===== config.mk =====
export PLATFORM = ihp-sg13g2
export DESIGN_NAME = dp_mem_responder
export DESIGN_NICKNAME = d
export VERILOG_FILES = /design/src/rtl/dp_mem_responder.sv
export SDC_FILE = /design/constraint.sdc
export NUM_CORES = 1
export LEC_CHECK = 0
export BUFFER_PORTS_ARGS = -buffer_cell sg13g2_buf_2
export CAP_MARGIN = 20
export CORE_UTILIZATION = 44
export DETAILED_ROUTE_END_ITERATION = 16
export GPL_TIMING_DRIVEN = 0
export PLACE_DENSITY = 0.85
export SYNTH_ARGS = -nofsm -noshare
export SYNTH_HDL_FRONTEND = slang
export SYNTH_SLANG_ARGS = --single-unit

===== constraint.sdc =====
create_clock -name CLK -period 1.21 [get_ports CLK]
set_input_delay 0.242 -clock CLK [delete_from_list [all_inputs] [get_ports CLK]]
set_output_delay 0.242 -clock CLK [all_outputs]
set_load 0.02 [all_outputs]

===== src/rtl/dp_mem_responder.sv =====
// Memory-side responder: arbitrates instruction and data requests from the
// datapath onto one single-port, fixed-latency RAM, one access at a time.
//
// state | meaning
// IDLE  | waiting for a request; data requests win over instruction fetches
// BUSY  | RAM access in flight, strobes held, latency counter running
// HIT   | one-cycle completion pulse on ihit or dhit
module dp_mem_responder #(
   parameter int LAT   = 2,
   parameter int CNT_W = 4
) (
   input  logic        CLK,
   input  logic        nRST,
   input  logic        halt,
   input  logic        imemREN,
   input  logic [31:0] imemaddr,
   output logic        ihit,
   output logic [31:0] imemload,
   input  logic        dmemREN,
   input  logic        dmemWEN,
   input  logic [31:0] dmemaddr,
   input  logic [31:0] dmemstore,
   output logic        dhit,
   output logic [31:0] dmemload,
   output logic [31:0] ramaddr,
   output logic [31:0] ramstore,
   output logic        ramREN,
   output logic        ramWEN,
   input  logic [31:0] ramload
);

   typedef enum logic [1:0] {IDLE, BUSY, HIT} state_t;

   state_t             state, next_state;
   logic [CNT_W-1:0]   cnt;
   logic               sel_data;
   logic               accept_d, accept_i;
   logic               last_busy;

   // Byte offset bits are dropped when forming the RAM word address.
   logic unused_addr_bits;
   assign unused_addr_bits = ^{imemaddr[1:0], dmemaddr[1:0]};

   assign last_busy = (state == BUSY) && (cnt == '0);

   // State register.
   always_ff @(posedge CLK or negedge nRST) begin
      if (!nRST) state <= IDLE;
      else       state <= next_state;
   end

   // Next-state and accept decode; data has strict priority over instruction.
   always_comb begin
      next_state = state;
      accept_d   = 1'b0;
      accept_i   = 1'b0;
      case (state)
         IDLE: begin
            if (dmemREN || dmemWEN) begin
               accept_d   = 1'b1;
               next_state = BUSY;
            end else if (imemREN && !halt) begin
               accept_i   = 1'b1;
               next_state = BUSY;
            end
         end
         BUSY:    if (cnt == '0) next_state = HIT;
         HIT:     next_state = IDLE;
         default: next_state = IDLE;
      endcase
   end

   // Transaction registers: RAM request capture, latency down-counter,
   // read-data capture on the last BUSY cycle and the registered hit pulses.
   always_ff @(posedge CLK or negedge nRST) begin
      if (!nRST) begin
         cnt      <= '0;
         sel_data <= 1'b0;
         ramaddr  <= '0;
         ramstore <= '0;
         ramREN   <= 1'b0;
         ramWEN   <= 1'b0;
         imemload <= '0;
         dmemload <= '0;
         ihit     <= 1'b0;
         dhit     <= 1'b0;
      end else begin
         ihit <= 1'b0;
         dhit <= 1'b0;
         if (accept_d) begin
            sel_data <= 1'b1;
            ramaddr  <= {dmemaddr[31:2], 2'b00};
            cnt      <= CNT_W'(LAT - 1);
            if (dmemWEN) begin
               ramWEN   <= 1'b1;
               ramREN   <= 1'b0;
               ramstore <= dmemstore;
            end else begin
               ramREN   <= 1'b1;
               ramWEN   <= 1'b0;
            end
         end else if (accept_i) begin
            sel_data <= 1'b0;
            ramaddr  <= {imemaddr[31:2], 2'b00};
            cnt      <= CNT_W'(LAT - 1);
            ramREN   <= 1'b1;
            ramWEN   <= 1'b0;
         end else if (last_busy) begin
            ramREN <= 1'b0;
            ramWEN <= 1'b0;
            ihit   <= !sel_data;
            dhit   <= sel_data;
            if (ramREN) begin
               if (sel_data) dmemload <= ramload;
               else          imemload <= ramload;
            end
         end else if (state == BUSY) begin
            cnt <= cnt - 1'b1;
         end
      end
   end

endmodule

==> results of run 1 <==
-- timing repair --
action	4_1_cts	5_1_grt
endpoints found under the setup margin	111	104
setup buffers	7	4
pin swaps	4	2
gates resized for setup	32	16
-- kinds of logic after synthesis --
family / share of synthesized area
multiplexers: 0.279
flip-flops: 0.655
AND/OR/NAND/NOR: 0.0283
buffers and inverters: 0.0298
AO/OA/AOI/OAI: 0.00744
other: 0.000708
-- cells in the mapped netlist (2+ instances only) --
master and number:
and2_1 5, nor3_1 2, nor2b_1 4, nand2b_2 2, nand2_1 4, dfrbpq_1 137, buf_8 8, mux2_1 154
o21ai_1 6, buf_1 14, mux2_2 3, nor2_1 2, nor4_2 2, or2_1 2
-- per-stage QoR --
stage	std cells	setup TNS, ns	utilization	hold slack (ns)	cell area (sq um)
after floorplan	356	0	-	0.270	10300
after global placement	615	-117.22	0.562	0.282	12600
after detailed placement	654	-34.96	0.574	0.309	12900
after CTS	718	0	0.655	0.0375	14700
after global routing	721	-0.199	0.663	0.0412	14900
final	721	-0.00692	0.663	0.0597	14900
-- routing by layer --
layer	vias to the layer above	GRT usage
Metal1	2108	-
Metal4	0	0.000754
Metal3	49	0.159
Metal5	-	0
Metal2	1984	0.245
-- how the worst min path moves through the flow --
| stage | start | endpoint | slack, ns | depth (start not counted) |
|---|---|---|---|---|
| 6_report | dmemWEN | ramREN | 0.06 | 2 |
| 3_3_place_gp | ramWEN | ramWEN | 0.28 | 2 |
| 2_1_floorplan | sel_data | ihit | 0.27 | 1 |
| 4_1_cts | dmemWEN | ramREN | 0.04 | 2 |
| 5_1_grt | dmemWEN | ramREN | 0.04 | 2 |
| 3_5_place_dp | ramstore[14] | ramstore[14] | 0.31 | 1 |
-- sequential cells by signal, summed over array words and instances, names as in the netlist --
| signal | flops |
|---|---|
| sel_data | 1 |
| ramstore | 32 |
| ramaddr | 30 |
| dmemload | 32 |
| state | 2 |
| cnt | 4 |
| dhit | 1 |
| ihit | 1 |
| ramWEN | 1 |
| imemload | 32 |
| ramREN | 1 |
-- cell type report --
class | instances | area, sq um
clock inverter | 9 | 49.0
multi-input combinational | 193 | 3230
tie | 2 | 14.5
fill | 988 | 7560
timing repair buffer | 309 | 2990
inverter | 1 | 5.44
clock buffer | 49 | 1500
sequential | 137 | 6720
buffer | 21 | 359
-- power groups by stage --
stage	combinational (mW)	sequential, mW	clock, mW
final	6.25	9.86	5.62
after global routing	6.62	10.0	5.89
after CTS	6.14	9.84	5.64
after detailed placement	6.02	9.82	0
after global placement	5.77	9.77	0
after floorplan	2.46	10.8	0
==> run_results.csv, run 1 <==
group,metric,value,unit
sta,relSlewSlack,0.887,
sta,finalHoldViolations,0,
power,p_sw,5.47,mW
drt,dr.pass1.iters,4,
setup_path,cp_num_buf_inv,3,
yosys,ys_types,24,
sta,worstMarginPinSlew,0.284,ns
setup_path,cp_slowest_cell,"dfrbpq_1",
sta,drv_fanout,1,
yosys,yosysTopAreaCell,"dfrbpq_1",
floorplanning,die_x,188,microns
global_route,grt_first_pass_wirelength,38.8,mm
setup_path,reg2reg_from,"state[1]",
drt,drc,0,
drt,wl_per_cell,37.2,microns
power,vdd_ir_drop_max,0.0176,V
yosys,ys_seq_elements,137,
setup_path,worstReg2RegEnd,"dmemload[4]",
sta,setup_ws,-0.00692,ns
yosys,synth_area_per_cell,28.9,sq um
setup_path,startpoint_type,"register",
global_route,gr-total-overflow,0,
drt,route.metal3.wl,11.9,mm
drt,wl_metal2,14.5,mm
floorplanning,nWellTaps,0,
global_route,grt_max_degree,17,
drt,via_count,4141,
clocking,htree_levels,5,
clocking,clockBufferDepth,3,
setup_path,reg2regPathDepth,7,
drt,drt_wl_total,26.8,mm
power,p_leak,625,nW
finish,mostFrequentLayoutCells,"269 x buf_2, 154 x mux2_1, 135 x dfrbpq_1",
setup_path,path_max_fanout,8,
floorplanning,floorplan.initialDensity,0.457,
sta,min_period,1.22,ns
clocking,cts_num_sinks,137,
floorplanning,row_count,39,
setup_path,crit_end,"dmemload[4]",
yosys,synthCells,355,
floorplanning,die_area,35200,sq um
setup_path,ff2ff_setup_slack,-0.007,ns
clocking,clockRootBuffer,"buf_8",
power,p_int,16.3,mW
power,p_total,21.7,mW
place,io_buffers,259,
clocking,cts_buffers,49,
drt,drtAntennaViolNets,0,
setup_path,cp_slowest_stage_delay,0.18,ns
status,status,"finished, violations left",
setup_path,crit_family,"simple AND/OR/NAND/NOR gates",
floorplanning,io_pins,266,
power,switching_share,0.252,
yosys,synth.area.top_cells,"dfrbpq_1 66%, mux2_1 27%, buf_8 1.8%, buf_1 0.99%, mux2_2 0.58%",
sta,slew_viol_final,0,
power,p_per_area,1460,nW/um^2
worst_hold_path,hold_class,"in -> reg",
sta,setup_viol_count_final,1,
setup_path,cp-end-kind,"register",
setup_path,crit_start,"state[1]",
yosys,ys_warn_count,1,
setup_path,critPathKind,"reg -> reg",
finish,nets,848,
power,power_frac_comb,0.288,
setup_path,critPathMostFrequentCell,"buf_16",
drt,drtIter0Drc,218,
power,clockPowerShare,0.259,
setup_path,cp_cell_sequence,"nand2b_2 > nor4_2 > and3_1 > buf_8 > buf_16 > buf_16 > mux2_1",
power,power_frac_seq,0.454,
sta,clock_skew,0.00749,ns
drt,dr.max_layer_used,"Metal4",
finish,final_common_cell,"buf_2",
setup_path,cp.depth,7,
drt,vias_per_cell,5.74,
sta,rsz0062_at_grt,"yes",
clocking,path_clk_slew,0.03,ns
yosys,synth_top_area_share,0.655,
setup_path,arrival,1.45,ns
setup_path,worstPathRequired,1.44,ns
place,dp_hpwl,19.8,mm
finish,area_growth,45.2,%
sta,fmax,0.822,GHz
clocking,cts_tree,"done",
floorplanning,core,22400,sq um
place,routabilityCongestion,0.625,
global_route,grt.total_usage,0.0990,
clocking,hold_buffers,0,
sta,fin_crit_sh,1.01,
finish,n_antenna_cell,0,
status,failed_checks,"fanout limit, setup timing",
place,dp_worst_setup_slack,-0.448,ns
clocking,clk_latency,0.36,ns
yosys,synth_ff_type,"dfrbpq_1",
finish,layout-drive-gt1-share,0.483,
floorplanning,die_y,188,microns
global_route,antenna_found_initial,0,
yosys,seq_area_frac_synth,0.655,
global_route,grt_pass1_vias,4655,
run,cap_viol_max_count,0,
yosys,synthesis.area,10200,sq um
drt,metal4_length,463,microns
Note: power is estimated with default switching activity, not from simulation.
==> run 2: changes to the inputs <==
--- a/config.mk
+++ b/config.mk
@@ -5,9 +5,10 @@
 export SDC_FILE = /design/constraint.sdc
 export NUM_CORES = 1
 export LEC_CHECK = 0
+export ABC_AREA = 1
 export BUFFER_PORTS_ARGS = -buffer_cell sg13g2_buf_2
 export CAP_MARGIN = 20
-export CORE_UTILIZATION = 44
+export CORE_UTILIZATION = 45
 export DETAILED_ROUTE_END_ITERATION = 16
 export GPL_TIMING_DRIVEN = 0
 export PLACE_DENSITY = 0.85
==> run 2 against run 1 <==
  * The flow finishes with violations (fanout limit)
  * Non-clock buffer count grew 46
  * Hold slack worse by 0.012 ns
  * Count of clock-buffer cells in the layout unchanged
  * Global-route usage is 0.48 points higher
  * Synthesized cell count rose by 61%
  * Final cell count grew 34%
  * Clock power down 0.9%
  * Design area increased by 7.7%
  * Area after synthesis rose by 6.9%
  * Die area increased by 3.7%
  * Total power rose by 4.8%
  * Core utilization rose by 1.8 points
  * Largest cell class unchanged
  * Largest power group unchanged
==> run_results.csv, run 2 <==
group,metric,value,unit
floorplanning,io_pins,266,
yosys,seq_area_frac_synth,0.613,
clocking,clockRootBuffer,"buf_8",
place,routabilityCongestion,0.609,
sta,clock_skew,0.00802,ns
clocking,hold_buffers,0,
worst_hold_path,min_from,"dmemaddr[8]",
sta,min_period,1.20,ns
sta,fmax,0.833,GHz
clocking,cts_buffers,49,
clocking,path_clk_slew,0.03,ns
clocking,clk_latency,0.37,ns
drt,wl_metal2,15.9,mm
run,cap_viol_max_count,0,
drt,drc,0,
sta,finalHoldViolations,0,
floorplanning,die_x,191,microns
global_route,use_metal3,0.170,
setup_path,critPathKind,"reg -> reg",
yosys,synth_ff_type,"dfrbpq_1",
setup_path,reg2reg_from,"cnt[0]",
floorplanning,floorplan.initialDensity,0.466,
global_route,use_metal4,0,
finish,area_growth,46.3,%
setup_path,arrival,1.45,ns
sta,setup_viol_count_final,0,
sta,relSlewSlack,0.892,
drt,dr.pass1.iters,4,
power,p_per_area,1420,nW/um^2
place,dp_hpwl,22.4,mm
floorplanning,die_y,191,microns
power,p_leak,624,nW
status,status,"finished, violations left",
place,dp_cells,891,
sta,drv_fanout,1,
yosys,ys_seq_elements,137,
setup_path,path_max_fanout,8,
setup_path,startpoint_type,"register",
finish,final_common_cell,"buf_2",
sta,slew_viol_final,0,
finish,n_antenna_cell,0,
place,placed_area,13700,sq um
global_route,grt_pass1_vias,5864,
clocking,cts_tree,"done",
drt,metal4_length,346,microns
finish,nets,1092,
floorplanning,row_count,40,
yosys,synth_top_area_share,0.613,
drt,wl_per_cell,30.3,microns
drt,route.metal3.wl,13.0,mm
drt,drt_wl_total,29.3,mm
setup_path,worstReg2RegEnd,"imemload[21]",
finish,stdcell_count,965,
place,io_buffers,259,
finish,layout-drive-gt1-share,0.479,
global_route,gr-total-overflow,0,
sta,holdWs,0.0474,ns
sta,worstMarginPinSlew,0.270,ns
yosys,synthCells,571,
setup_path,ff2ff_setup_slack,0.009,ns
clocking,cts_num_sinks,137,
floorplanning,nWellTaps,0,
global_route,grt.total_usage,0.104,
floorplanning,core,23500,sq um
worst_hold_path,min_to,"ramaddr[8]",
drt,via_count,5327,
drt,drtAntennaViolNets,0,
yosys,yosys-top-cells-count,"137 x dfrbpq_1, 113 x nand2_1, 68 x nand3_1, 63 x nand2_2, 38 x inv_1",
yosys,yosysTopAreaCell,"dfrbpq_1",
floorplanning,die_area,36500,sq um
finish,mostFrequentLayoutCells,"281 x buf_2, 133 x dfrbpq_1, 89 x nand2_1",
sta,rsz0062_at_grt,"yes",
yosys,yosysMostFrequentCell,"dfrbpq_1",
drt,drtIter0Drc,291,
finish,reg_top3,"dmemload x32, imemload x32, ramstore x32",
global_route,top_usage_layer,"Metal2",
power,p_total,22.8,mW
yosys,synth.area.top_cells,"dfrbpq_1 61%, nand2_1 7.5%, nand2_2 6.3%, nand3_1 5.6%, mux2_1 5.3%",
yosys,ys_warn_count,1,
worst_hold_path,hold_class,"in -> reg",
global_route,grt_first_pass_wirelength,42.5,mm
yosys,synth_area_per_cell,19.2,sq um
clocking,htree_levels,5,
worst_hold_path,min_path_cells,3,
finish,fillers,1061,
sta,fin_crit_sh,0.993,
global_route,antenna_found_initial,0,
setup_path,reg2regPathDepth,11,
setup_path,worstPathRequired,1.46,ns
yosys,synthesis.area,10900,sq um
finish,design_area,16000,sq um
yosys,ys_types,22,
global_route,grt_max_degree,17,
setup_path,cp-end-kind,"register",
global_route,use_metal2,0.253,
clocking,clockBufferDepth,3,
status,failed_checks,"fanout limit",
power,vdd_ir_drop_max,0.0173,V
drt,vias_per_cell,5.52,
run 2: changes by cell type in the layout (fill, tap and decap cells not counted), sizes merged, moves of 26 or more:
cell   delta
buf      +46
o21ai    +26
nand3    +68
a22oi    +30
mux2    -125
inv      +38
nand2   +172
run 2: repair_timing:
| item | 4_1_cts | 5_1_grt |
|---|---|---|
| setup buffers | 14 | 5 |
| resized for setup | 45 | 58 |
| pin swaps | 12 | 16 |
| setup endpoints to repair | 86 | 87 |
| endpoints found under the hold margin | 0 | 0 |
| cloned | 0 | 0 |
run 2: routing by layer:
layer   vias up  share of wire
Metal4        0          0.012
Metal1     2789              -
Metal3       71           0.45
Metal2     2467           0.54
Metal5        -              0
run 2: worst max-delay path: stages (launching register included):
cell and delay (ns):
dfrbpq_2 0.19, nor2_2 0.07, nand3_1 0.08, buf_4 0.10
nor3_2 0.12, buf_8 0.11, nand2_2 0.07, buf_8 0.10
buf_8 0.08, buf_16 0.08, nand2_2 0.03, nand2_1 0.05
run 2: power by group:
group	internal [mW]	total, mW	switching (mW)
Combinational	3.20	7.10	3.90
Clock	3.94	5.57	1.64
Sequential	9.24	10.1	0.844
run 2: cells by family after synthesis:
| family | Yosys count | synth area share |
|---|---|---|
| AOI/OAI and AO/OA | 64 | 0.0579 |
| buffers and inverters | 80 | 0.0689 |
| DFF | 137 | 0.613 |
| muxes | 32 | 0.0530 |
| other | 1 | 0.000663 |
| and+or+nand+nor | 257 | 0.206 |
run 2: worst max path at each step:
stage / start / end / slack (ns)
2_1_floorplan: dmemREN / dmemload[0] / 0.12
4_1_cts: cnt[1] / imemload[6] / -0.0002
6_report: cnt[0] / imemload[21] / 0.009
5_1_grt: cnt[0] / imemload[21] / -0.07
3_3_place_gp: nRST / ramaddr[8] / -0.96
3_5_place_dp: dmemWEN / imemload[16] / -0.57
run 2: layout make-up:
| cell class | instances | area [sq um] | share of cell area |
|---|---|---|---|
| buffer | 38 | 543 | 0.0339 |
| clock buffer | 49 | 1500 | 0.0939 |
| clock inverter | 9 | 49.0 | 0.00306 |
| inverter | 39 | 214 | 0.0134 |
| multi-input combinational | 353 | 3560 | 0.222 |
| sequential | 137 | 6720 | 0.419 |
| tie | 2 | 14.5 | 0.000906 |
| timing repair buffer | 338 | 3410 | 0.213 |
run 2: per-stage QoR:
stage               setup TNS (ns)  utilization  worst slack (ns)
CTS                      -0.000162        0.664         -0.000162
floorplan                        0            -             0.118
finish                           0        0.681           0.00885
global placement           -129.86        0.566            -0.958
detailed placement          -37.48        0.584            -0.574
global route                 -1.07        0.681           -0.0696
==> run 3: changes to the inputs <==
--- a/config.mk
+++ b/config.mk
@@ -8,10 +8,10 @@
 export ABC_AREA = 1
 export BUFFER_PORTS_ARGS = -buffer_cell sg13g2_buf_2
 export CAP_MARGIN = 20
-export CORE_UTILIZATION = 45
+export CORE_UTILIZATION = 50
 export DETAILED_ROUTE_END_ITERATION = 16
 export GPL_TIMING_DRIVEN = 0
-export PLACE_DENSITY = 0.85
+export PLACE_DENSITY = 0.9
 export SYNTH_ARGS = -nofsm -noshare
 export SYNTH_HDL_FRONTEND = slang
 export SYNTH_SLANG_ARGS = --single-unit
==> constraint.sdc (replaced) <==
create_clock -name CLK -period 1.22 [get_ports CLK]
set_input_delay 0.244 -clock CLK [delete_from_list [all_inputs] [get_ports CLK]]
set_output_delay 0.244 -clock CLK [all_outputs]
set_load 0.02 [all_outputs]
==> run 3 against run 2 <==
  * The flow still finishes with violations (fanout limit)
  * Clock skew hardly changed
  * Largest power group unchanged
  * Critical path depth is 2 lower
  * Largest cell class unchanged
  * Critical endpoint is now imemload[22]
  * Count of clock-buffer cells in the layout stayed put
==> run_results.csv, run 3 (synthesis gave the netlist of run 2 again) <==
group,metric,value,unit
clocking,clk_latency,0.36,ns
place,placed_area,13700,sq um
sta,finalHoldViolations,0,
global_route,gr-total-overflow,0,
finish,stdcell_count,972,
finish,final_util,0.753,
finish,n_antenna_cell,0,
drt,wl_per_cell,30.3,microns
global_route,grt_first_pass_wirelength,43.3,mm
finish,design_area,15900,sq um
finish,layout-drive-gt1-share,0.475,
clocking,cts_num_sinks,137,
setup_path,cp_slowest_cell,"dfrbpq_2",
place,io_buffers,259,
status,failed_checks,"fanout limit",
sta,slew_viol_final,0,
clocking,cts_buffers,49,
sta,fin_crit_sh,0.952,
power,p_leak,485,nW
status,status,"finished, violations left",
floorplanning,nWellTaps,0,
setup_path,arrival,1.40,ns
setup_path,cp-end-kind,"register",
worst_hold_path,hold_class,"in -> reg",
drt,drtIter0Drc,290,
setup_path,cp_num_buf_inv,3,
finish,reg_top3,"dmemload x32, imemload x32, ramstore x32",
sta,drv_fanout,1,
clocking,htree_levels,5,
setup_path,cp_slowest_stage_delay,0.18,ns
floorplanning,floorplan.initialDensity,0.517,
clocking,path_clk_slew,0.03,ns
setup_path,startpoint_type,"register",
floorplanning,die_x,183,microns
place,dp_hpwl,22.4,mm
drt,metal4_length,1.01,mm
clocking,clockBufferDepth,3,
sta,min_period,1.16,ns
sta,rsz0062_at_grt,"yes",
sta,final.setup.tns,0,ns
finish,multi_input_area,3560,sq um
sta,setup_viol_count_final,0,
finish,seq_area,6720,sq um
finish,mostFrequentLayoutCells,"284 x buf_2, 133 x dfrbpq_1, 91 x nand2_1",
setup_path,critPathKind,"reg -> reg",
floorplanning,row_count,38,
floorplanning,die_y,183,microns
setup_path,critPathMostFrequentCell,"nand2_2",
drt,wl_metal2,15.3,mm
sta,worstMarginPinSlew,0.259,ns
setup_path,crit_family,"simple AND/OR/NAND/NOR gates",
clocking,clockRootBuffer,"buf_8",
floorplanning,core,21200,sq um
power,p_per_area,1420,nW/um^2
global_route,grt_pass1_vias,5924,
global_route,grt_max_degree,17,
sta,fmax,0.861,GHz
floorplanning,die_area,33500,sq um
run,cap_viol_max_count,0,
floorplanning,io_pins,266,
drt,drt_wl_total,29.5,mm
sta,clock_skew,0.00786,ns
setup_path,path_max_fanout,8,
sta,relSlewSlack,0.897,
drt,vias_per_cell,5.65,
place,dp_cells,890,
setup_path,cp_cell_sequence,"nor2_2 > nand3_1 > nor3_2 > buf_8 > nand2_2 > buf_8 > buf_16 > nand2_2 > nand2_2",
finish,fillers,868,
drt,via_count,5488,
global_route,antenna_found_initial,0,
drt,dr.pass1.iters,6,
clocking,cts_tree,"done",
finish,nets,1099,
finish,final_common_cell,"buf_2",
setup_path,worstPathRequired,1.46,ns
drt,route.metal3.wl,13.2,mm
global_route,grt.total_usage,0.114,
drt,drtAntennaViolNets,0,
power,vdd_ir_drop_max,0.0814,V
finish,area_growth,45.5,%
drt,drc,0,
place,routabilityCongestion,0.623,
sta,holdWs,0.0455,ns
==> run 3: timing repair <==
item,4_1_cts,5_1_grt
setup buffers,11,14
gates resized for setup,45,47
pin swaps,17,15
endpoints found under the setup margin,87,86
endpoints found under the hold margin,0,0
hold buffers,0,0
==> run 3: report_power, final <==
part,switching (mW),internal (mW),total (mW)
sequential,0.838,9.16,10.0
combinational,3.88,3.16,7.04
clock,1.69,3.90,5.59
total,6.41,16.2,22.6
==> run 3: worst paths after layout <==
kind	from	to	slack, ns	cells past startpoint
setup / recovery	cnt[1]	imemload[22]	0.06	9
hold reg to reg	cnt[3]	cnt[3]	0.28	2
max in group asynchronous	nRST	ramaddr[14]	0.21	5
hold / removal	dmemWEN	ramREN	0.05	2
setup reg to reg	cnt[1]	imemload[22]	0.06	9
min in group asynchronous	nRST	dmemload[0]	0.35	3
==> run 3: stage by stage <==
| step | power, mW | setup slack, ns |
|---|---|---|
| after floorplan | 13.6 | 0.126 |
| after global placement | 16.1 | -0.913 |
| after detailed placement | 16.5 | -0.533 |
| after CTS | 22.5 | 0.00289 |
| after global routing | 23.6 | -0.0393 |
| final | 22.6 | 0.0591 |
==> run 3: cell type report <==
| cell class | count | area share |
|---|---|---|
| plain buffers | 40 | 0.0347 |
| flip-flops and latches | 137 | 0.422 |
| multi-input cells | 353 | 0.223 |
| inverters | 39 | 0.0137 |
| tie cells | 2 | 0.000911 |
| clock inverters | 9 | 0.00308 |
| clock buffers | 49 | 0.0944 |
| repair buffers | 343 | 0.208 |
==> run 3: metal layers <==
metal | vias to the layer above | global-route usage | part of all wire
Metal3 | 144 | 0.184 | 0.45
Metal4 | 0 | 0.00710 | 0.034
Metal2 | 2561 | 0.276 | 0.52
Metal1 | 2783 | - | -
Metal5 | - | 0 | 0
==> run 3: worst reg2reg max path, stage by stage (launching register included) <==
cell and delay (ns):
dfrbpq_2 0.18, nor2_2 0.06, nand3_1 0.15, nor3_2 0.13
buf_8 0.12, nand2_2 0.13, buf_8 0.12, buf_16 0.08
nand2_2 0.03, nand2_2 0.05
